[src/rtl/ecall_io_unit_pkg.sv]
// Shared types for the ecall I/O sequencer: FSM state encoding and the
// pending-transfer kind flag.
package ecall_io_unit_pkg;

  typedef enum logic [1:0] {
    ST_IDLE       = 2'd0,
    ST_ARM        = 2'd1,
    ST_WAIT_PRESS = 2'd2,
    ST_DONE       = 2'd3
  } ecall_state_e;

  typedef enum logic {
    KIND_READ  = 1'b0,
    KIND_PRINT = 1'b1
  } ecall_kind_e;

endpackage

[src/rtl/ecall_io_unit_btn_debounce.sv]
// Confirm-button conditioner: 2-flop synchronizer, stability counter,
// debounced level and a single-cycle rising-edge pulse.
module btn_debounce #(
  parameter int DEB_CYC = 1_000_000
) (
  input  logic clk,
  input  logic rst_n,
  input  logic btn_raw,
  output logic level,
  output logic rise
);

  localparam int CNT_W = (DEB_CYC > 1) ? $clog2(DEB_CYC) : 1;

  logic             sync1_q, sync1_d;
  logic             sync2_q, sync2_d;
  logic             level_q, level_d;
  logic             level_dly_q, level_dly_d;
  logic [CNT_W-1:0] cnt_q, cnt_d;

  always_comb begin
    // NOTE: every signal assigned here gets a default first, so no path can
    // leave it unassigned and infer a latch.
    sync1_d     = btn_raw;
    sync2_d     = sync1_q;
    level_dly_d = level_q;
    level_d     = level_q;
    cnt_d       = cnt_q;
    if (sync2_q == level_q) begin
      cnt_d = '0;
    end else if (cnt_q == CNT_W'(DEB_CYC - 1)) begin
      level_d = ~level_q;
      cnt_d   = '0;
    end else begin
      cnt_d = cnt_q + 1'b1;
    end
  end

  always_ff @(posedge clk or negedge rst_n) begin
    if (!rst_n) begin
      sync1_q     <= 1'b0;
      sync2_q     <= 1'b0;
      level_q     <= 1'b0;
      level_dly_q <= 1'b0;
      cnt_q       <= '0;
    end else begin
      // NOTE: non-blocking so every flop samples the pre-edge values; blocking
      // here would collapse the synchronizer into a single stage.
      sync1_q     <= sync1_d;
      sync2_q     <= sync2_d;
      level_q     <= level_d;
      level_dly_q <= level_dly_d;
      cnt_q       <= cnt_d;
    end
  end

  assign level = level_q;
  assign rise  = level_q & ~level_dly_q;

endmodule

[src/rtl/ecall_io_unit.sv]
// Ecall I/O sequencer: stalls the pipeline for print-int / read-int ecalls,
// latches a0 for the display and returns the switch value on a confirm press.
module ecall_io_unit
  import ecall_io_unit_pkg::*;
#(
  parameter int SW_W       = 16,
  parameter int DEB_CYC    = 1_000_000,
  parameter int SIGN_EXT   = 1,
  parameter int PRINT_WAIT = 0
) (
  input  logic            clk,
  input  logic            rst_n,
  input  logic            eRead,
  input  logic            eWrite,
  input  logic [31:0]     a0_in,
  input  logic            confirm_btn,
  input  logic [SW_W-1:0] switches,
  output logic            stall,
  output logic            wb_valid,
  output logic [31:0]     wb_data,
  output logic [31:0]     disp_data,
  output logic            disp_valid
);

  ecall_state_e state_q, state_d;
  ecall_kind_e  kind_q, kind_d;
  logic [31:0]  wb_data_q, wb_data_d;
  logic [31:0]  disp_data_q, disp_data_d;
  logic         disp_valid_q, disp_valid_d;
  logic         btn_level, btn_rise;
  logic signed [SW_W-1:0] sw_signed;
  logic [31:0]  sw_ext;

  btn_debounce #(.DEB_CYC(DEB_CYC)) u_btn_debounce (
    .clk     (clk),
    .rst_n   (rst_n),
    .btn_raw (confirm_btn),
    .level   (btn_level),
    .rise    (btn_rise)
  );

  assign sw_signed = switches;
  assign sw_ext    = (SIGN_EXT != 0) ? 32'(sw_signed) : 32'(switches);

  always_comb begin
    state_d      = state_q;
    kind_d       = kind_q;
    wb_data_d    = wb_data_q;
    disp_data_d  = disp_data_q;
    disp_valid_d = 1'b0;
    wb_valid     = 1'b0;
    unique case (state_q)
      ST_IDLE: begin
        if (eRead) begin
          kind_d  = KIND_READ;
          state_d = ST_ARM;
        end else if (eWrite) begin
          kind_d       = KIND_PRINT;
          disp_data_d  = a0_in;
          disp_valid_d = 1'b1;
          state_d      = (PRINT_WAIT != 0) ? ST_ARM : ST_DONE;
        end
      end
      // A button still held from an earlier press must be released first.
      ST_ARM: if (!btn_level) state_d = ST_WAIT_PRESS;
      ST_WAIT_PRESS: begin
        if (btn_rise) begin
          state_d = ST_DONE;
          if (kind_q == KIND_READ) begin
            wb_valid  = 1'b1;
            wb_data_d = sw_ext;
          end
        end
      end
      ST_DONE: state_d = ST_IDLE;
      default: state_d = ST_IDLE;
    endcase
  end

  always_ff @(posedge clk or negedge rst_n) begin
    if (!rst_n) begin
      state_q      <= ST_IDLE;
      kind_q       <= KIND_READ;
      wb_data_q    <= '0;
      disp_data_q  <= '0;
      disp_valid_q <= 1'b0;
    end else begin
      state_q      <= state_d;
      kind_q       <= kind_d;
      wb_data_q    <= wb_data_d;
      disp_data_q  <= disp_data_d;
      disp_valid_q <= disp_valid_d;
    end
  end

  assign stall = ((state_q == ST_IDLE) && (eRead || eWrite)) ||
                 (state_q == ST_ARM) || (state_q == ST_WAIT_PRESS);

  // The result is presented in the pulse cycle itself, while rd is still stalled.
  assign wb_data    = wb_valid ? wb_data_d : wb_data_q;
  assign disp_data  = disp_data_q;
  assign disp_valid = disp_valid_q;

endmodule

[config.mk]
export PLATFORM = ihp-sg13g2
export DESIGN_NAME = ecall_io_unit
export DESIGN_NICKNAME = d
export VERILOG_FILES = /design/src/rtl/ecall_io_unit_pkg.sv /design/src/rtl/ecall_io_unit_btn_debounce.sv /design/src/rtl/ecall_io_unit.sv
export SDC_FILE = /design/constraint.sdc
export NUM_CORES = 1
export LEC_CHECK = 0
export ABC_AREA = 1
export BUFFER_PORTS_ARGS = -buffer_cell sg13g2_buf_2
export CAP_MARGIN = 20
export CORE_ASPECT_RATIO = 0.8
export CORE_MARGIN = 22
export CORE_UTILIZATION = 30
export CTS_BUF_LIST = sg13g2_buf_8
export DETAILED_ROUTE_END_ITERATION = 8
export GPL_ROUTABILITY_DRIVEN = 0
export GPL_TIMING_DRIVEN = 0
export HOLD_SLACK_MARGIN = 0.03
export PLACE_DENSITY = 0.61
export SETUP_SLACK_MARGIN = 0.2
export SLEW_MARGIN = 30
export SYNTH_ARGS = -nofsm -noshare
export SYNTH_HDL_FRONTEND = slang
export SYNTH_SLANG_ARGS = --single-unit
[constraint.sdc]
create_clock -name clk -period 2.1 [get_ports clk]
set_input_delay 0 -clock clk [delete_from_list [all_inputs] [get_ports clk]]
set_output_delay 0 -clock clk [all_outputs]
set_load 0.005 [all_outputs]
[ihp-sg13g2_excerpts/config.mk]
# Excerpt of ihp-sg13g2/config.mk
# The design's config.mk overrides what is set with ?=.
export DONT_USE_CELLS += \
sg13g2_lgcp_1 \
sg13g2_sighold \
sg13g2_slgcp_1 \
sg13g2_dfrbp_2
export MIN_ROUTING_LAYER    ?= Metal2
export MAX_ROUTING_LAYER    ?= Metal5
[ihp-sg13g2_excerpts/tech.lef]
# Excerpt of ihp-sg13g2/lef/sg13g2_tech.lef
LAYER Metal2
  TYPE ROUTING ;
  DIRECTION VERTICAL ;
  PITCH 0.48 ;
  WIDTH 0.20 ;
END Metal2
LAYER Metal3
  TYPE ROUTING ;
  DIRECTION HORIZONTAL ;
  PITCH 0.42 ;
  WIDTH 0.20 ;
END Metal3
LAYER Metal4
  TYPE ROUTING ;
  DIRECTION VERTICAL ;
  PITCH 0.48 ;
  WIDTH 0.20 ;
END Metal4
LAYER Metal5
  TYPE ROUTING ;
  DIRECTION HORIZONTAL ;
  PITCH 0.42 ;
  WIDTH 0.20 ;
END Metal5
# Excerpt of ihp-sg13g2/lef/sg13g2_stdcell.lef
SITE CoreSite
  CLASS CORE ;
  SIZE 0.48 BY 3.78 ;
END CoreSite
[ihp-sg13g2_excerpts/setRC.tcl]
# Excerpt of ihp-sg13g2/setRC.tcl
# Resistance in kohm and capacitance in pF, per um of wire. Final timing uses extracted values instead.
set_layer_rc -layer Metal2 -resistance 2.53519E-03 -capacitance 1.69121E-04
set_layer_rc -layer Metal3 -resistance 1.54329E-03 -capacitance 1.82832E-04
set_layer_rc -layer Metal4 -resistance 6.31424E-04 -capacitance 1.66454E-04
set_layer_rc -layer Metal5 -resistance 6.84051E-04 -capacitance 8.57431E-05
set_wire_rc -signal -resistance 2.07259E-03 -capacitance 1.73072E-04
set_wire_rc -clock -resistance 2.48603E-03 -capacitance 1.44812E-04
[ihp-sg13g2_excerpts/cells.lib]
/* An excerpt, not the whole library; the values are those that the flow read. It holds, for a
   selection of cell families, the type with the most total area after synthesis of run 1. It also
   covers part of the worst setup path after layout of run 1. Some of that path's arcs have their
   delay table, with only the index points near the path's slews and loads. The other tables are
   samples, cut to their first index points. Everything else is left out. */
/* ihp-sg13g2/lib/sg13g2_stdcell_typ_1p20V_25C.lib */
library (sg13g2_stdcell_typ_1p20V_25C) {
  delay_model : table_lookup;
  capacitive_load_unit (1,pf);
  leakage_power_unit : "1pW";
  time_unit : "1ns";
  voltage_unit : "1V";
  nom_temperature : 25;
  nom_voltage : 1.2;
  operating_conditions (sg13g2_stdcell_typ_1p20V_25C) {
    process : 1;
    temperature : 25;
    voltage : 1.2;
  }
  lu_table_template (TIMING_DELAY_7x7ds1) {
    variable_1 : input_net_transition;
    variable_2 : total_output_net_capacitance;
  }
  power_lut_template (passive_POWER_7x1ds1) {
    variable_1 : input_transition_time;
  }
  cell (sg13g2_and2_2) {
    area : 10.8864;
    pin (X) {
      direction : "output";
      function : "(A*B)";
      max_capacitance : 0.6;
      timing () {
        related_pin : "B";
        timing_sense : positive_unate;
        timing_type : combinational;
        cell_rise (TIMING_DELAY_7x7ds1) {
          index_1 ("0.0966, 0.174, 0.3294");
          index_2 ("0.001, 0.0468");
          values ( \
            "0.119986, 0.198528", \
            "0.144608, 0.224905", \
            "0.181627, 0.265615" \
          );
        }
      }
    }
    pin (A) {
      direction : "input";
      capacitance : 0.00253864;
    }
    pin (B) {
      direction : "input";
      capacitance : 0.00255322;
    }
  }
  cell (sg13g2_dfrbpq_1) {
    area : 48.9888;
    cell_leakage_power : 510.516;
    pin (Q) {
      direction : "output";
      function : "IQ";
      max_capacitance : 0.3;
    }
    pin (CLK) {
      direction : "input";
      capacitance : 0.00276968;
      internal_power () {
        rise_power (passive_POWER_7x1ds1) {
          index_1 ("0.0186, 0.0966");
          values ( \
            "0.0110468, 0.0106605" \
          );
        }
      }
    }
    pin (D) {
      direction : "input";
      capacitance : 0.00141962;
    }
    pin (RESET_B) {
      direction : "input";
      capacitance : 0.00508666;
    }
    ff (IQ,IQN) {
      clear : "RESET_B'";
      clocked_on : "CLK";
      next_state : "D";
    }
  }
  cell (sg13g2_dfrbpq_2) {
    area : 50.8032;
    pin (Q) {
      direction : "output";
      function : "IQ";
      max_capacitance : 0.6;
      timing () {
        related_pin : "CLK";
        timing_sense : non_unate;
        timing_type : rising_edge;
        cell_rise (TIMING_DELAY_7x7ds1) {
          index_1 ("0.0186, 0.0966");
          index_2 ("0.001, 0.0468, 0.078");
          values ( \
            "0.167479, 0.239245, 0.282804", \
            "0.205028, 0.276785, 0.320311" \
          );
        }
      }
    }
    pin (CLK) {
      direction : "input";
      capacitance : 0.00277906;
    }
    pin (D) {
      direction : "input";
      capacitance : 0.00142328;
    }
    pin (RESET_B) {
      direction : "input";
      capacitance : 0.00513072;
    }
    ff (IQ,IQN) {
      clear : "RESET_B'";
      clocked_on : "CLK";
      next_state : "D";
    }
  }
  cell (sg13g2_inv_1) {
    area : 5.4432;
    cell_leakage_power : 63.0032;
    pin (Y) {
      direction : "output";
      function : "!(A)";
      max_capacitance : 0.3;
    }
    pin (A) {
      direction : "input";
      capacitance : 0.00286745;
    }
  }
  cell (sg13g2_mux2_1) {
    area : 18.144;
    cell_leakage_power : 246.339;
    pin (X) {
      direction : "output";
      function : "(!S*A0)+(S*A1)";
      max_capacitance : 0.3;
    }
    pin (A0) {
      direction : "input";
      capacitance : 0.00278055;
    }
    pin (A1) {
      direction : "input";
      capacitance : 0.00288461;
    }
    pin (S) {
      direction : "input";
      capacitance : 0.00505031;
    }
  }
  cell (sg13g2_nand2_2) {
    area : 10.8864;
    pin (Y) {
      direction : "output";
      function : "!(A*B)";
      max_capacitance : 0.6;
      timing () {
        related_pin : "B";
        timing_sense : negative_unate;
        timing_type : combinational;
        cell_fall (TIMING_DELAY_7x7ds1) {
          index_1 ("0.0186, 0.0966, 0.174");
          index_2 ("0.001, 0.0468");
          values ( \
            "0.0335398, 0.133185", \
            "0.0573555, 0.170153", \
            "0.0707263, 0.201703" \
          );
        }
      }
    }
    pin (A) {
      direction : "input";
      capacitance : 0.00559162;
    }
    pin (B) {
      direction : "input";
      capacitance : 0.00571313;
    }
  }
  cell (sg13g2_nor2_1) {
    area : 7.2576;
    cell_leakage_power : 82.9235;
    pin (Y) {
      direction : "output";
      function : "!(A+B)";
      max_capacitance : 0.3;
    }
    pin (A) {
      direction : "input";
      capacitance : 0.00304068;
    }
    pin (B) {
      direction : "input";
      capacitance : 0.00291906;
    }
  }
  cell (sg13g2_nor2_2) {
    area : 10.8864;
    pin (Y) {
      direction : "output";
      function : "!(A+B)";
      max_capacitance : 0.3;
      timing () {
        related_pin : "B";
        timing_sense : negative_unate;
        timing_type : combinational;
        cell_rise (TIMING_DELAY_7x7ds1) {
          index_1 ("0.0186, 0.0966");
          index_2 ("0.001, 0.0234");
          values ( \
            "0.0310609, 0.0993172", \
            "0.0515849, 0.133242" \
          );
        }
        cell_fall (TIMING_DELAY_7x7ds1) {
          index_1 ("0.0186, 0.0966");
          index_2 ("0.001, 0.0234");
          values ( \
            "0.0197571, 0.0476104", \
            "0.0386333, 0.0870498" \
          );
        }
      }
    }
    pin (A) {
      direction : "input";
      capacitance : 0.00580332;
    }
    pin (B) {
      direction : "input";
      capacitance : 0.00560432;
    }
  }
  cell (sg13g2_nor3_2) {
    area : 16.3296;
    pin (Y) {
      direction : "output";
      function : "!(A+B+C)";
      max_capacitance : 0.6;
      timing () {
        related_pin : "A";
        timing_sense : negative_unate;
        timing_type : combinational;
        cell_rise (TIMING_DELAY_7x7ds1) {
          index_1 ("0.0186, 0.0966, 0.174");
          index_2 ("0.001, 0.0468");
          values ( \
            "0.0698204, 0.274513", \
            "0.0948904, 0.301871", \
            "0.109775, 0.323608" \
          );
        }
      }
      timing () {
        related_pin : "B";
        timing_sense : negative_unate;
        timing_type : combinational;
        cell_rise (TIMING_DELAY_7x7ds1) {
          index_1 ("0.174, 0.3294, 0.6408");
          index_2 ("0.001, 0.0468");
          values ( \
            "0.103805, 0.324675", \
            "0.121817, 0.374676", \
            "0.144463, 0.459076" \
          );
        }
      }
    }
    pin (A) {
      direction : "input";
      capacitance : 0.00575969;
    }
    pin (B) {
      direction : "input";
      capacitance : 0.0057518;
    }
    pin (C) {
      direction : "input";
      capacitance : 0.00557185;
    }
  }
  cell (sg13g2_o21ai_1) {
    area : 9.072;
    cell_leakage_power : 126.64;
    pin (Y) {
      direction : "output";
      function : "!((A1+A2)*B1)";
      max_capacitance : 0.3;
    }
    pin (A1) {
      direction : "input";
      capacitance : 0.00337155;
    }
    pin (A2) {
      direction : "input";
      capacitance : 0.0033406;
    }
    pin (B1) {
      direction : "input";
      capacitance : 0.00320963;
    }
  }
}
Yosys cells after proc, flatten, opt, wreduce, memory -nomap -nowiden
Cells that the tools add are included.
{"block": "totals", "in_bits": 53, "ram_bits": 0, "mem_count": 0, "register_bits": 92, "latch_bits": 0, "wordCells": 53, "out_inout_bits": 67, "rom_bits": 0}
{"block": "classes", "div": 0, "mux": 19, "n_lt_le_gt_ge": 0, "addsub": 1, "shifts": 0, "eq_ne": 8, "mul": 0, "n_reduce_logical": 10, "bitwise_logic": 5}
{"op": "32-bit two-way mux", "n": 4}
{"op": "20-bit two-way mux", "n": 2}
{"op": "20-bit by 1-bit adder with 20-bit output, second input constant", "n": 1}
{"op": "20-bit equality test, second input constant", "n": 1}
{"op": "1-bit two-way mux", "n": 8}
{"op": "2-bit two-way mux", "n": 4}
{"op": "2-bit one-hot mux with 4 select lines", "n": 1}
{"op": "3-bit AND reduction", "n": 2}
{"op": "2-bit equality test, second input constant", "n": 2}
{"op": "2-bit != test, second input constant", "n": 2}
{"op": "1-bit NOT", "n": 4}
{"op": "2-bit AND reduction", "n": 2}
{"op": "1-bit logical OR", "n": 3}
{"op": "3-bit != test, second input constant", "n": 1}
{"op": "2-bit by 1-bit equality test with 1-bit output, second input constant", "n": 1}
{"op": "2-bit logical NOT", "n": 1}
{"op": "2-bit nonzero test", "n": 1}
{"op": "1-bit bitwise AND", "n": 1}
{"op": "1-bit equality test", "n": 1}
{"op": "1-bit logical AND", "n": 1}

Depth between registers and ports, before layout
Gate-level depths: netlist of run 1.
{"block": "logic_depth", "word_depth": 5, "ltp_mapped": 11, "mapped_depth_nobuf": 11}

Modules after synthesis
From an unflattened synthesis of run 1, not the netlist that was laid out.
{"block": "unflattened", "cells_unflattened": 382, "area_unflattened_um2": 6952.8}
{"mod": "ecall_io_unit", "cells_per_inst": 271, "area_per_inst_um2": 5033.1, "seq_area_each_um2": 3331.2, "instances": 1}
{"mod": "btn_debounce", "cells_per_inst": 111, "area_per_inst_um2": 1919.6, "seq_area_each_um2": 1175.7, "instances": 1}

Least setup slack after synthesis of run 1
OpenSTA, ideal clock, no wires.
{"block": "synth_timing", "path_type": "reg2reg", "startpoint": "reg u_btn_debounce.cnt_q[0]", "endpoint": "reg u_btn_debounce.cnt_q[18]", "arrival_time_ns": 1.421, "path_buffers": 0, "slack_ns": 0.561, "required_time_ns": 1.982, "path_stages_with_launch": 12, "synth_period_minus_slack_ns": 1.539, "setup_ns": 0.118, "cell_sequence": "dfrbpq_1 nand2_2 nor3_2 nand4_1 nor3_2 nand3_1 nor3_2 nand3_1 nor3_2 and2_1 nor2_1 nor2_2"}
{"block": "synth_via", "elab_chain_len": 3, "word_cells_on_any_way": 4, "classes_between": "add/sub: 1; eq/ne: 1; mux: 2"}
{"item": "start, declared", "line": "ecall_io_unit_btn_debounce.sv:19", "text": "logic [CNT_W-1:0] cnt_q, cnt_d;"}
{"item": "start signal, assigned", "line": "ecall_io_unit_btn_debounce.sv:53", "text": "cnt_q <= cnt_d;"}
{"item": "20-bit by 1-bit adder with 20-bit output / 20-bit equality test (equally long branches)", "line": "ecall_io_unit_btn_debounce.sv:35, ecall_io_unit_btn_debounce.sv:31"}
{"item": "20-bit two-way mux *", "line": "ecall_io_unit_btn_debounce.sv:31", "text": "end else if (cnt_q == CNT_W'(DEB_CYC - 1)) begin"}
{"item": "20-bit two-way mux *", "line": "ecall_io_unit_btn_debounce.sv:29", "text": "if (sync2_q == level_q) begin"}
{"item": "net u_btn_debounce.cnt_d[18]", "line": "ecall_io_unit_btn_debounce.sv:19"}
Mark *: on every way through the listed nets, which the timed path passes. The rest lies on a longest branch.
A chain may end at the register's enable or synchronous reset.

Worst setup path after layout of run 1
{"block": "layout_timing", "startpoint": "reg u_btn_debounce.cnt_q[1]", "endpoint": "reg u_btn_debounce.cnt_q[18]"}
Same word-level chain as after synthesis.

Use of the excerpt's cells after synthesis of run 1
{"cell": "dfrbpq_1", "n": 92, "total_area_um2": 4507.0}
{"cell": "mux2_1", "n": 48, "total_area_um2": 870.9}
{"cell": "inv_1", "n": 41, "total_area_um2": 223.2}
{"cell": "nor2_1", "n": 28, "total_area_um2": 203.2}
{"cell": "o21ai_1", "n": 21, "total_area_um2": 190.5}
{"cell": "nor3_2", "n": 4, "total_area_um2": 65.3}
{"cell": "nand2_2", "n": 1, "total_area_um2": 10.9}
{"cell": "nor2_2", "n": 1, "total_area_um2": 10.9}
{"cell": "other types (14)", "n": 56, "total_area_um2": 491.7}
{"cell": "all cells", "n": 292, "total_area_um2": 6573.5}

Worst setup path after layout of run 1, arc by arc
Extracted parasitics: loads include the wires, and delays are computed at the effective capacitance, not at the whole load.
{"block": "layout_path_start", "path_type": "reg2reg", "launch_clk_at_ns": 0.2336}
{"cell": "dfrbpq_2", "pins": "CLK to Q", "edge_in_out": "rise to rise", "input_wire_delay_ns": 0.0000, "input_transition_ns": 0.0313, "output_load_pF": 0.0113, "arc_delay_ns": 0.1896, "t_out_ns": 0.4233}
{"cell": "nand2_2", "pins": "B to Y", "edge_in_out": "rise to fall", "input_wire_delay_ns": 0.0002, "input_transition_ns": 0.0369, "output_load_pF": 0.0128, "arc_delay_ns": 0.0655, "t_out_ns": 0.4889}
{"cell": "nor3_2", "pins": "A to Y", "edge_in_out": "fall to rise", "input_wire_delay_ns": 0.0000, "input_transition_ns": 0.0510, "output_load_pF": 0.0117, "arc_delay_ns": 0.1282, "t_out_ns": 0.6172}
{"cell": "nand4_1", "pins": "B to Y", "edge_in_out": "rise to fall", "input_wire_delay_ns": 0.0001, "input_transition_ns": 0.1063, "output_load_pF": 0.0146, "arc_delay_ns": 0.2121, "t_out_ns": 0.8294}
{"cell": "nor3_2", "pins": "B to Y", "edge_in_out": "fall to rise", "input_wire_delay_ns": 0.0002, "input_transition_ns": 0.1922, "output_load_pF": 0.0139, "arc_delay_ns": 0.1689, "t_out_ns": 0.9985}
{"cell": "nand3_1", "pins": "B to Y", "edge_in_out": "rise to fall", "input_wire_delay_ns": 0.0002, "input_transition_ns": 0.1332, "output_load_pF": 0.0131, "arc_delay_ns": 0.1686, "t_out_ns": 1.1674}
{"cell": "nor3_2", "pins": "A to Y", "edge_in_out": "fall to rise", "input_wire_delay_ns": 0.0001, "input_transition_ns": 0.1361, "output_load_pF": 0.0156, "arc_delay_ns": 0.1694, "t_out_ns": 1.3369}
{"cell": "nand3_1", "pins": "B to Y", "edge_in_out": "rise to fall", "input_wire_delay_ns": 0.0002, "input_transition_ns": 0.1329, "output_load_pF": 0.0132, "arc_delay_ns": 0.1693, "t_out_ns": 1.5064}
{"cell": "nor3_2", "pins": "A to Y", "edge_in_out": "fall to rise", "input_wire_delay_ns": 0.0001, "input_transition_ns": 0.1370, "output_load_pF": 0.0220, "arc_delay_ns": 0.1990, "t_out_ns": 1.7056}
{"cell": "and2_2", "pins": "B to X", "edge_in_out": "rise to rise", "input_wire_delay_ns": 0.0002, "input_transition_ns": 0.1704, "output_load_pF": 0.0129, "arc_delay_ns": 0.1643, "t_out_ns": 1.8701}
{"cell": "nor2_2", "pins": "B to Y", "edge_in_out": "rise to fall", "input_wire_delay_ns": 0.0002, "input_transition_ns": 0.0463, "output_load_pF": 0.0070, "arc_delay_ns": 0.0359, "t_out_ns": 1.9062}
{"cell": "nor2_2", "pins": "B to Y", "edge_in_out": "fall to rise", "input_wire_delay_ns": 0.0001, "input_transition_ns": 0.0279, "output_load_pF": 0.0044, "arc_delay_ns": 0.0442, "t_out_ns": 1.9504}
{"block": "layout_path_end", "arrival_time_ns": 1.9504, "required_time_ns": 2.2077, "slack_ns": 0.2573}

==> impl_metrics.env, run 1 <==
export IMPL_status="finished, violations left"
export IMPL_violations="fanout limit"
export IMPL_firstDrtPassIters=4
export IMPL_min_path_type="in2reg"
export IMPL_power_w=0.00473
export IMPL_taps=0
export IMPL_crit_slowest_cell="nand4_1"
export IMPL_final_fill_count=1259
export IMPL_die_width_um=210
export IMPL_min_period_over_period=0.877
export IMPL_grt_pass1_wl_um=21900
export IMPL_rsz0062_at_grt="yes"
export IMPL_crit_chain="nand2_2 -> nor3_2 -> nand4_1 -> nor3_2 -> nand3_1 -> nor3_2 -> nand3_1 -> nor3_2 -> and2_2 -> nor2_2 -> nor2_2"
export IMPL_layout_nets=572
export IMPL_drcViolationCount=0
export IMPL_power_density_nw_per_um2=515
export IMPL_cp_max_fo=5
export IMPL_vias=2867
export IMPL_min_period_ns=1.84
export IMPL_path_common_cell="nor3_2"
export IMPL_die_h_um=176
export IMPL_die_area_um2=37000
export IMPL_peakVddDrop_v=0.00542
export IMPL_numCtsBuffers=17
export IMPL_start_util=0.310
export IMPL_grt_max_degree=17
export IMPL_cts_tree="done"
export IMPL_fmax_mhz=543
export IMPL_cts_root_buffer="buf_8"
export IMPL_total_leakage_power_nw=818
export IMPL_slowest_delay_ns=0.21
export IMPL_yosysSeqAreaShare=0.686
export IMPL_synth_warnings=1
export IMPL_endpoint_kind="register"
export IMPL_first_global_vias=3115
export IMPL_clock_sinks=92
export IMPL_grtUsageTotal=0.0537
export IMPL_drt_total_wl_um=14600
export IMPL_drv_fanout=1
export IMPL_via_per_inst=5.50
export IMPL_area_growth_pct=39.9
export IMPL_hpwl_um=10800
export IMPL_worst_clock_skew_ns=0.0119
export IMPL_rows=34
export IMPL_cp_required_ns=2.21
export IMPL_core_area_um2=21200
export IMPL_hold_viol=0
export IMPL_antenna_found_initial=0
export IMPL_grt_remaining_overflow=0
export IMPL_path_clk_slew_ns=0.03
export IMPL_cts_buffer_depth=2
export IMPL_maxSlewHeadroom=0.902
export IMPL_path_class="reg2reg"
export IMPL_clock_latency_ns=0.23
export IMPL_io_pins=120
export IMPL_worst_pin_slew_ns=0.246
export IMPL_io_buffers=119
export IMPL_seq_area_um2=4510
export IMPL_drtIter0Drc=109
export IMPL_syn_avg_cell_area_um2=22.5
export IMPL_startpoint_type="register"
export IMPL_synthesis_instances=292
export IMPL_maxCapViolations=0
export IMPL_diodes=0
export IMPL_setup_viol=0
export IMPL_multi_input_area_um2=1800
export IMPL_drive_gt1_frac=0.286
export IMPL_synth_net_count=345
export IMPL_r2r_slack_ns=0.26
export IMPL_routedWlPerCell_um=28.0
export IMPL_syn_area_um2=6570
export IMPL_slew_violations=0
export IMPL_final_antenna_net_count=0
export IMPL_ys_flop_type="dfrbpq_1"
export IMPL_htreeDepth=4
export IMPL_setup_tns_ns=0
export IMPL_ys_types=22
export IMPL_critPathArrivalTime_ns=1.95
export IMPL_ys_ff_latch=92
==> worst max-delay path, delay by kind of cell, from the launching register on <==
| kind | cells | cell delay (ns) |
|---|---|---|
| flip-flops | 1 | 0.19 |
| AND/OR/NAND/NOR | 11 | 1.53 |
==> where the power goes <==
part	switching [W]	total (W)	internal, W
clock	0.000432	0.00103	0.000595
sequential	0.000112	0.00291	0.00280
combinational	0.000312	0.000792	0.000480
total	0.000856	0.00473	0.00387
==> sequential cells by signal, summed over array words and instances, names as in the netlist <==
name	cells
u_btn_debounce.sync2_q	1
kind_q	1
state_q	2
u_btn_debounce.level_dly_q	1
disp_data	32
disp_valid	1
u_btn_debounce.sync1_q	1
u_btn_debounce.level	1
u_btn_debounce.cnt_q	20
wb_data_q	32
==> what timing repair did <==
| item | CTS | global route |
|---|---|---|
| hold endpoints to repair | 56 | 0 |
| pin swaps | 0 | 9 |
| setup buffers | 0 | 16 |
| hold buffers | 50 | 0 |
| endpoints found under the setup margin | 8 | 13 |
| resized for setup | 2 | 5 |
==> layout make-up <==
cell class / instances / area share
clock buffers: 17 / 0.0436
inverters: 41 / 0.0243
repair buffers: 208 / 0.237
multi-input cells: 151 / 0.196
flip-flops and latches: 92 / 0.491
clock inverters: 4 / 0.00237
plain buffers: 8 / 0.00632
==> Yosys cell counts (2+ instances only) <==
| master | n | area share |
|---|---|---|
| nand3_1 | 5 | 0.0069 |
| dfrbpq_1 | 92 | 0.69 |
| mux2_1 | 48 | 0.13 |
| nand2_1 | 13 | 0.014 |
| nand4_1 | 3 | 0.0050 |
| nor3_2 | 4 | 0.0099 |
| inv_1 | 41 | 0.034 |
| and2_1 | 2 | 0.0028 |
| nor3_1 | 17 | 0.023 |
| o21ai_1 | 21 | 0.029 |
| buf_1 | 8 | 0.0088 |
| nor2_1 | 28 | 0.031 |
==> metal layers <==
layer	vias to the layer above	GRT usage	routed length (um)
Metal5	-	0	0
Metal3	36	0.0900	6670
Metal4	0	0	190
Metal1	1498	-	-
Metal2	1333	0.129	7740
==> worst paths after layout <==
kind                       cells after the start                               from                            endpoint
hold reg to reg                                0   u_btn_debounce.sync1_q$_DFF_PN0_    u_btn_debounce.sync2_q$_DFF_PN0_
setup / recovery                              11  u_btn_debounce.cnt_q[1]$_DFF_PN0_  u_btn_debounce.cnt_q[18]$_DFF_PN0_
max in group asynchronous                      5                              rst_n  u_btn_debounce.cnt_q[17]$_DFF_PN0_
setup reg to reg                              11  u_btn_debounce.cnt_q[1]$_DFF_PN0_  u_btn_debounce.cnt_q[18]$_DFF_PN0_
hold / removal                                 4                             eWrite              state_q[1]$_DFFE_PN0P_
min in group asynchronous                      2                              rst_n   u_btn_debounce.cnt_q[2]$_DFF_PN0_
==> logic make-up (layout without fill, tap and decap cells) <==
logic type / after synthesis / after routing / synth area share
AOI/OAI and AO/OA: 24 / 24 / 0.0339
xor gates and xnor gates: 1 / 1 / 0.00221
buffers and inverters: 49 / 278 / 0.0428
DFF: 92 / 92 / 0.686
muxes: 48 / 48 / 0.132
and+or+nand+nor: 78 / 78 / 0.103
==> cells in the final DEF, fill, tap and decap left out, types with 4 or more instances in the layout <==
master / instances
buf_2: 120
dfrbpq_1: 90
dlygate4sd3_1: 50
mux2_1: 48
buf_1: 46
inv_1: 45
nor2_1: 27
o21ai_1: 21
nor3_1: 17
buf_8: 17
nand2_1: 11
nand3_1: 5
nor3_2: 4
==> per-stage QoR <==
stage / area (um^2) / setup slack [ns] / hold WS (ns) / std cells / util
final: 9190 / 0.257 / 0.0842 / 521 / 0.433
after global placement: 7650 / 0.342 / 0.0924 / 411 / 0.361
after floorplan: 6570 / 0.561 / 0.0322 / 292 / -
after detailed placement: 7820 / 0.254 / 0.0966 / 434 / 0.369
after CTS: 9070 / 0.231 / 0.0609 / 505 / 0.427
after global routing: 9190 / 0.0924 / 0.0946 / 521 / 0.433
Note: power is estimated with default switching activity, not from simulation.
==> inputs of run 2 (changes only) <==
--- a/config.mk
+++ b/config.mk
@@ -10,13 +10,13 @@
 export CAP_MARGIN = 20
 export CORE_ASPECT_RATIO = 0.8
 export CORE_MARGIN = 22
-export CORE_UTILIZATION = 30
+export CORE_UTILIZATION = 52
 export CTS_BUF_LIST = sg13g2_buf_8
 export DETAILED_ROUTE_END_ITERATION = 8
 export GPL_ROUTABILITY_DRIVEN = 0
 export GPL_TIMING_DRIVEN = 0
 export HOLD_SLACK_MARGIN = 0.03
-export PLACE_DENSITY = 0.61
+export PLACE_DENSITY = 0.91
 export SETUP_SLACK_MARGIN = 0.2
 export SLEW_MARGIN = 30
 export SYNTH_ARGS = -nofsm -noshare
==> impl_metrics.env, run 2 (synthesized netlist as in run 1, its figures left out) <==
export IMPL_crit_path_start="u_btn_debounce.cnt_q[0]$_DFF_PN0_"
export IMPL_fmax_mhz=528
export IMPL_clock_sinks=92
export IMPL_place_ws_ns=0.239
export IMPL_rr_endpoint="u_btn_debounce.cnt_q[18]$_DFF_PN0_"
export IMPL_drv_fanout=1
export IMPL_htreeDepth=4
export IMPL_setup_viol=0
export IMPL_worst_clock_skew_ns=0.00490
export IMPL_slew_violations=0
export IMPL_grt_pass1_wl_um=23000
export IMPL_crit_path_end="u_btn_debounce.cnt_q[18]$_DFF_PN0_"
export IMPL_via_per_inst=5.95
export IMPL_cp_max_fo=5
export IMPL_seq_area_um2=4510
export IMPL_maxCapViolations=0
export IMPL_min_period_ns=1.89
export IMPL_fin_ws_ns=0.207
export IMPL_rsz0062_at_grt="yes"
export IMPL_min_path_type="in2reg"
export IMPL_metal3_wirelength_um=6210
export IMPL_maxSlewHeadroom=0.891
export IMPL_multi_input_area_um2=1800
export IMPL_first_global_vias=3097
export IMPL_grt_max_degree=17
export IMPL_die_h_um=145
export IMPL_routedWlPerCell_um=30.8
export IMPL_stdcell_count=523
export IMPL_layout_commonest_cell="buf_2"
export IMPL_drcViolationCount=0
export IMPL_layout_common_cells="buf_2, dfrbpq_1, dlygate4sd3_1"
export IMPL_cts_buffer_depth=2
export IMPL_rows=26
export IMPL_reg2regPathDepth=12
export IMPL_drtIter0Drc=216
export IMPL_antenna_found_initial=0
export IMPL_die_width_um=170
export IMPL_firstDrtPassIters=4
export IMPL_final_antenna_net_count=0
export IMPL_taps=0
export IMPL_endpoint_kind="register"
export IMPL_setup_tns_ns=0
export IMPL_violations="fanout limit"
export IMPL_top_layer="Metal4"
export IMPL_worst_pin_slew_ns=0.273
export IMPL_diodes=0
export IMPL_hold_slack_ns=0.125
export IMPL_peakVddDrop_v=0.00666
export IMPL_start_util=0.534
export IMPL_total_leakage_power_nw=284
export IMPL_hold_viol=0
export IMPL_path_clk_slew_ns=0.03
export IMPL_critPathArrivalTime_ns=2.00
export IMPL_core_area_um2=12300
export IMPL_wl_metal4_um=847
export IMPL_drive_gt1_frac=0.283
export IMPL_cts_root_buffer="buf_8"
export IMPL_min_period_over_period=0.902
export IMPL_cts_tree="done"
export IMPL_power_density_nw_per_um2=518
export IMPL_startpoint_type="register"
export IMPL_drt_total_wl_um=16100
export IMPL_area_growth_pct=40.0
export IMPL_layout_nets=574
export IMPL_r2r_slack_ns=0.21
export IMPL_io_pins=120
export IMPL_cp_required_ns=2.21
export IMPL_grtUsageTotal=0.0849
export IMPL_worstReg2RegStart="u_btn_debounce.cnt_q[0]$_DFF_PN0_"
export IMPL_final_fill_count=437
export IMPL_clock_latency_ns=0.23
export IMPL_die_area_um2=24500
export IMPL_io_buffers=119
export IMPL_numCtsBuffers=17
export IMPL_dp_cells=437
export IMPL_wl_metal2_um=9050
export IMPL_utilization=0.748
export IMPL_hpwl_um=10500
export IMPL_vias=3111
export IMPL_grt_remaining_overflow=0
export IMPL_status="finished, violations left"
export IMPL_path_class="reg2reg"
run 2: changes by cell type in the layout (fill, tap and decap cells not counted), sizes merged:
cell / previous run / this run
buf: 183 / 185
run 2: how the worst min path moves through the flow:
stage / startpoint / to / slack [ns] / cells past startpoint
detailed placement: confirm_btn / u_btn_debounce.sync1_q$_DFF_PN0_ / 0.09 / 1
global route: eWrite / kind_q$_DFFE_PN0P_ / 0.12 / 3
finish: eWrite / kind_q$_DFFE_PN0P_ / 0.13 / 3
floorplan: confirm_btn / u_btn_debounce.sync1_q$_DFF_PN0_ / 0.03 / 0
global placement: confirm_btn / u_btn_debounce.sync1_q$_DFF_PN0_ / 0.09 / 1
CTS: switches[15] / wb_data_q[31]$_DFF_PN0_ / 0.06 / 3
run 2: layout make-up:
type | count | share of cell area
clock buffer | 17 | 0.0436
sequential | 92 | 0.490
clock inverter | 4 | 0.00236
multi-input combinational | 151 | 0.195
timing repair buffer | 210 | 0.238
inverter | 41 | 0.0242
buffer | 8 | 0.00631
run 2: metrics by stage:
step | total power [W] | area (um^2)
after floorplan | 0.00323 | 6570
after global placement | 0.00361 | 7650
after detailed placement | 0.00366 | 7840
after CTS | 0.00473 | 9070
after global routing | 0.00493 | 9210
final | 0.00477 | 9210
run 2: what timing repair did:
action                     4_1_cts  5_1_grt
pin swaps                        0       10
gates cloned                     0        0
setup endpoints to repair        8       12
resized for setup                1        4
hold buffers                    49        1
setup buffers                    0       15
hold endpoints to repair        49        3
run 2: worst max-delay path: stages, from the launching register on:
cell and delay (ns):
dfrbpq_2 0.20, nand2_2 0.08, nor3_2 0.15, nand4_1 0.13
buf_2 0.12, nor3_2 0.12, nand3_1 0.18, nor3_2 0.17
nand3_1 0.18, nor3_2 0.21, and2_1 0.14, nor2_1 0.04
nor2_2 0.05
run 2: routing by layer:
| metal | GRT usage | vias to the layer above |
|---|---|---|
| Metal1 | - | 1497 |
| Metal3 | 0.122 | 126 |
| Metal5 | 0 | - |
| Metal2 | 0.225 | 1488 |
| Metal4 | 0.00453 | 0 |
run 2: report_power, final:
group          switching, W  internal [W]
clock network      0.000424      0.000595
logic              0.000337      0.000480
registers          0.000133       0.00280
total              0.000893       0.00387
==> inputs of run 3 (changes only) <==
--- a/config.mk
+++ b/config.mk
@@ -16,7 +16,7 @@
 export GPL_ROUTABILITY_DRIVEN = 0
 export GPL_TIMING_DRIVEN = 0
 export HOLD_SLACK_MARGIN = 0.03
-export PLACE_DENSITY = 0.91
+export PLACE_DENSITY = 0.82
 export SETUP_SLACK_MARGIN = 0.2
 export SLEW_MARGIN = 30
 export SYNTH_ARGS = -nofsm -noshare
==> impl_metrics.env, run 3 (synthesized netlist as in run 1, its figures left out) <==
export IMPL_status="finished, violations left"
export IMPL_violations="fanout limit"
export IMPL_grt_max_degree=17
export IMPL_power_density_nw_per_um2=515
export IMPL_startpoint_type="register"
export IMPL_start_util=0.534
export IMPL_critPathArrivalTime_ns=1.93
export IMPL_layout_common_cells="buf_2, dfrbpq_1, dlygate4sd3_1"
export IMPL_min_period_ns=1.82
export IMPL_placed_area_um2=7820
export IMPL_diodes=0
export IMPL_slew_violations=0
export IMPL_reg2regPathDepth=11
export IMPL_drcViolationCount=0
export IMPL_grt_remaining_overflow=0
export IMPL_firstDrtPassIters=4
export IMPL_total_leakage_power_nw=286
export IMPL_grt_pass1_wl_um=21600
export IMPL_cts_root_buffer="buf_8"
export IMPL_drive_gt1_frac=0.279
export IMPL_drv_fanout=1
export IMPL_path_class="reg2reg"
export IMPL_min_period_over_period=0.868
export IMPL_taps=0
export IMPL_cts_buffer_depth=2
export IMPL_die_width_um=170
export IMPL_final_antenna_net_count=0
export IMPL_layout_commonest_cell="buf_2"
export IMPL_clock_sinks=92
export IMPL_setup_viol=0
export IMPL_htreeDepth=4
export IMPL_rows=26
export IMPL_min_path_type="in2reg"
export IMPL_hold_depth=4
export IMPL_clock_latency_ns=0.22
export IMPL_worst_pin_slew_ns=0.228
export IMPL_worstReg2RegStart="u_btn_debounce.cnt_q[0]$_DFF_PN0_"
export IMPL_io_buffers=119
export IMPL_worst_clock_skew_ns=0.00412
export IMPL_die_h_um=145
export IMPL_cp_required_ns=2.21
export IMPL_hold_end="state_q[1]$_DFFE_PN0P_"
export IMPL_via_per_inst=5.53
export IMPL_drtIter0Drc=145
export IMPL_min_delay_start="eWrite"
export IMPL_vias=2876
export IMPL_maxSlewHeadroom=0.909
export IMPL_design_area_um2=9180
export IMPL_area_growth_pct=39.6
export IMPL_r2r_slack_ns=0.28
export IMPL_numCtsBuffers=17
export IMPL_rsz0062_at_grt="no"
export IMPL_rr_endpoint="u_btn_debounce.cnt_q[18]$_DFF_PN0_"
export IMPL_first_global_vias=2958
export IMPL_setup_tns_ns=0
export IMPL_hpwl_um=10300
export IMPL_cp_max_fo=5
export IMPL_endpoint_kind="register"
export IMPL_fmax_mhz=548
export IMPL_core_area_um2=12300
export IMPL_hold_viol=0
export IMPL_antenna_found_initial=0
export IMPL_crit_path_start="u_btn_debounce.cnt_q[0]$_DFF_PN0_"
export IMPL_peakVddDrop_v=0.00647
export IMPL_maxCapViolations=0
export IMPL_layout_nets=571
export IMPL_routedWlPerCell_um=28.4
export IMPL_cts_tree="done"
export IMPL_path_clk_slew_ns=0.03
export IMPL_io_pins=120
export IMPL_die_area_um2=24500
export IMPL_grtUsageTotal=0.0799
export IMPL_drt_total_wl_um=14800
[run 3: metrics by stage]
stage	power [W]	setup slack [ns]	cells	util	hold slack (ns)
final	0.00473	0.276	520	0.745	0.113
after global routing	0.00490	0.166	520	0.745	0.126
after CTS	0.00472	0.234	504	0.735	0.0887
after detailed placement	0.00366	0.243	434	0.635	0.0935
after global placement	0.00361	0.358	411	0.622	0.0931
after floorplan	0.00323	0.561	292	-	0.0322
[run 3: final cells by class]
type	instances	area, um^2
Clock buffer	17	401
Buffer	8	58.1
Multi-Input combinational cell	151	1790
Clock inverter	4	21.8
Inverter	41	223
Sequential cell	92	4510
Fill cell	451	3140
Timing Repair Buffer	207	2170
[run 3: timing repair]
item                                    in CTS  in global routing
hold endpoints to repair                    49                  1
endpoints found under the setup margin       8                 11
setup buffers                                0                 15
pin swaps                                    0                  8
gates resized for setup                      1                  2
hold buffers                                49                  1
[run 3: critical path, stage by stage (launching register included)]
cell and delay, ns:
dfrbpq_2 0.20, nand2_2 0.07, nor3_2 0.13, nand4_1 0.21, nor3_2 0.19, nand3_1 0.15, nor3_2 0.15, nand3_1 0.17
nor3_2 0.19, and2_1 0.15, nor2_1 0.05, nor2_2 0.05
[run 3: how the worst max path moves through the flow]
stage | end | slack, ns | cells past startpoint
after floorplan | u_btn_debounce.cnt_q[18]$_DFF_PN0_ | 0.56 | 11
after global placement | u_btn_debounce.cnt_q[18]$_DFF_PN0_ | 0.36 | 11
after detailed placement | u_btn_debounce.cnt_q[18]$_DFF_PN0_ | 0.24 | 11
after CTS | u_btn_debounce.cnt_q[18]$_DFF_PN0_ | 0.23 | 11
after global routing | u_btn_debounce.cnt_q[19]$_DFF_PN0_ | 0.17 | 11
final | u_btn_debounce.cnt_q[18]$_DFF_PN0_ | 0.28 | 11
[run 3: per-layer routing]
metal | vias up | wire [um] | GRT usage
Metal5 | - | 0 | 0
Metal4 | 0 | 316 | 0.00344
Metal3 | 54 | 6460 | 0.125
Metal2 | 1328 | 7980 | 0.199
Metal1 | 1494 | - | -
[run 3: power by group]
group	total, W	internal [W]	switching, W
combinational	0.000793	0.000479	0.000314
sequential	0.00293	0.00280	0.000125
clock	0.00101	0.000594	0.000413
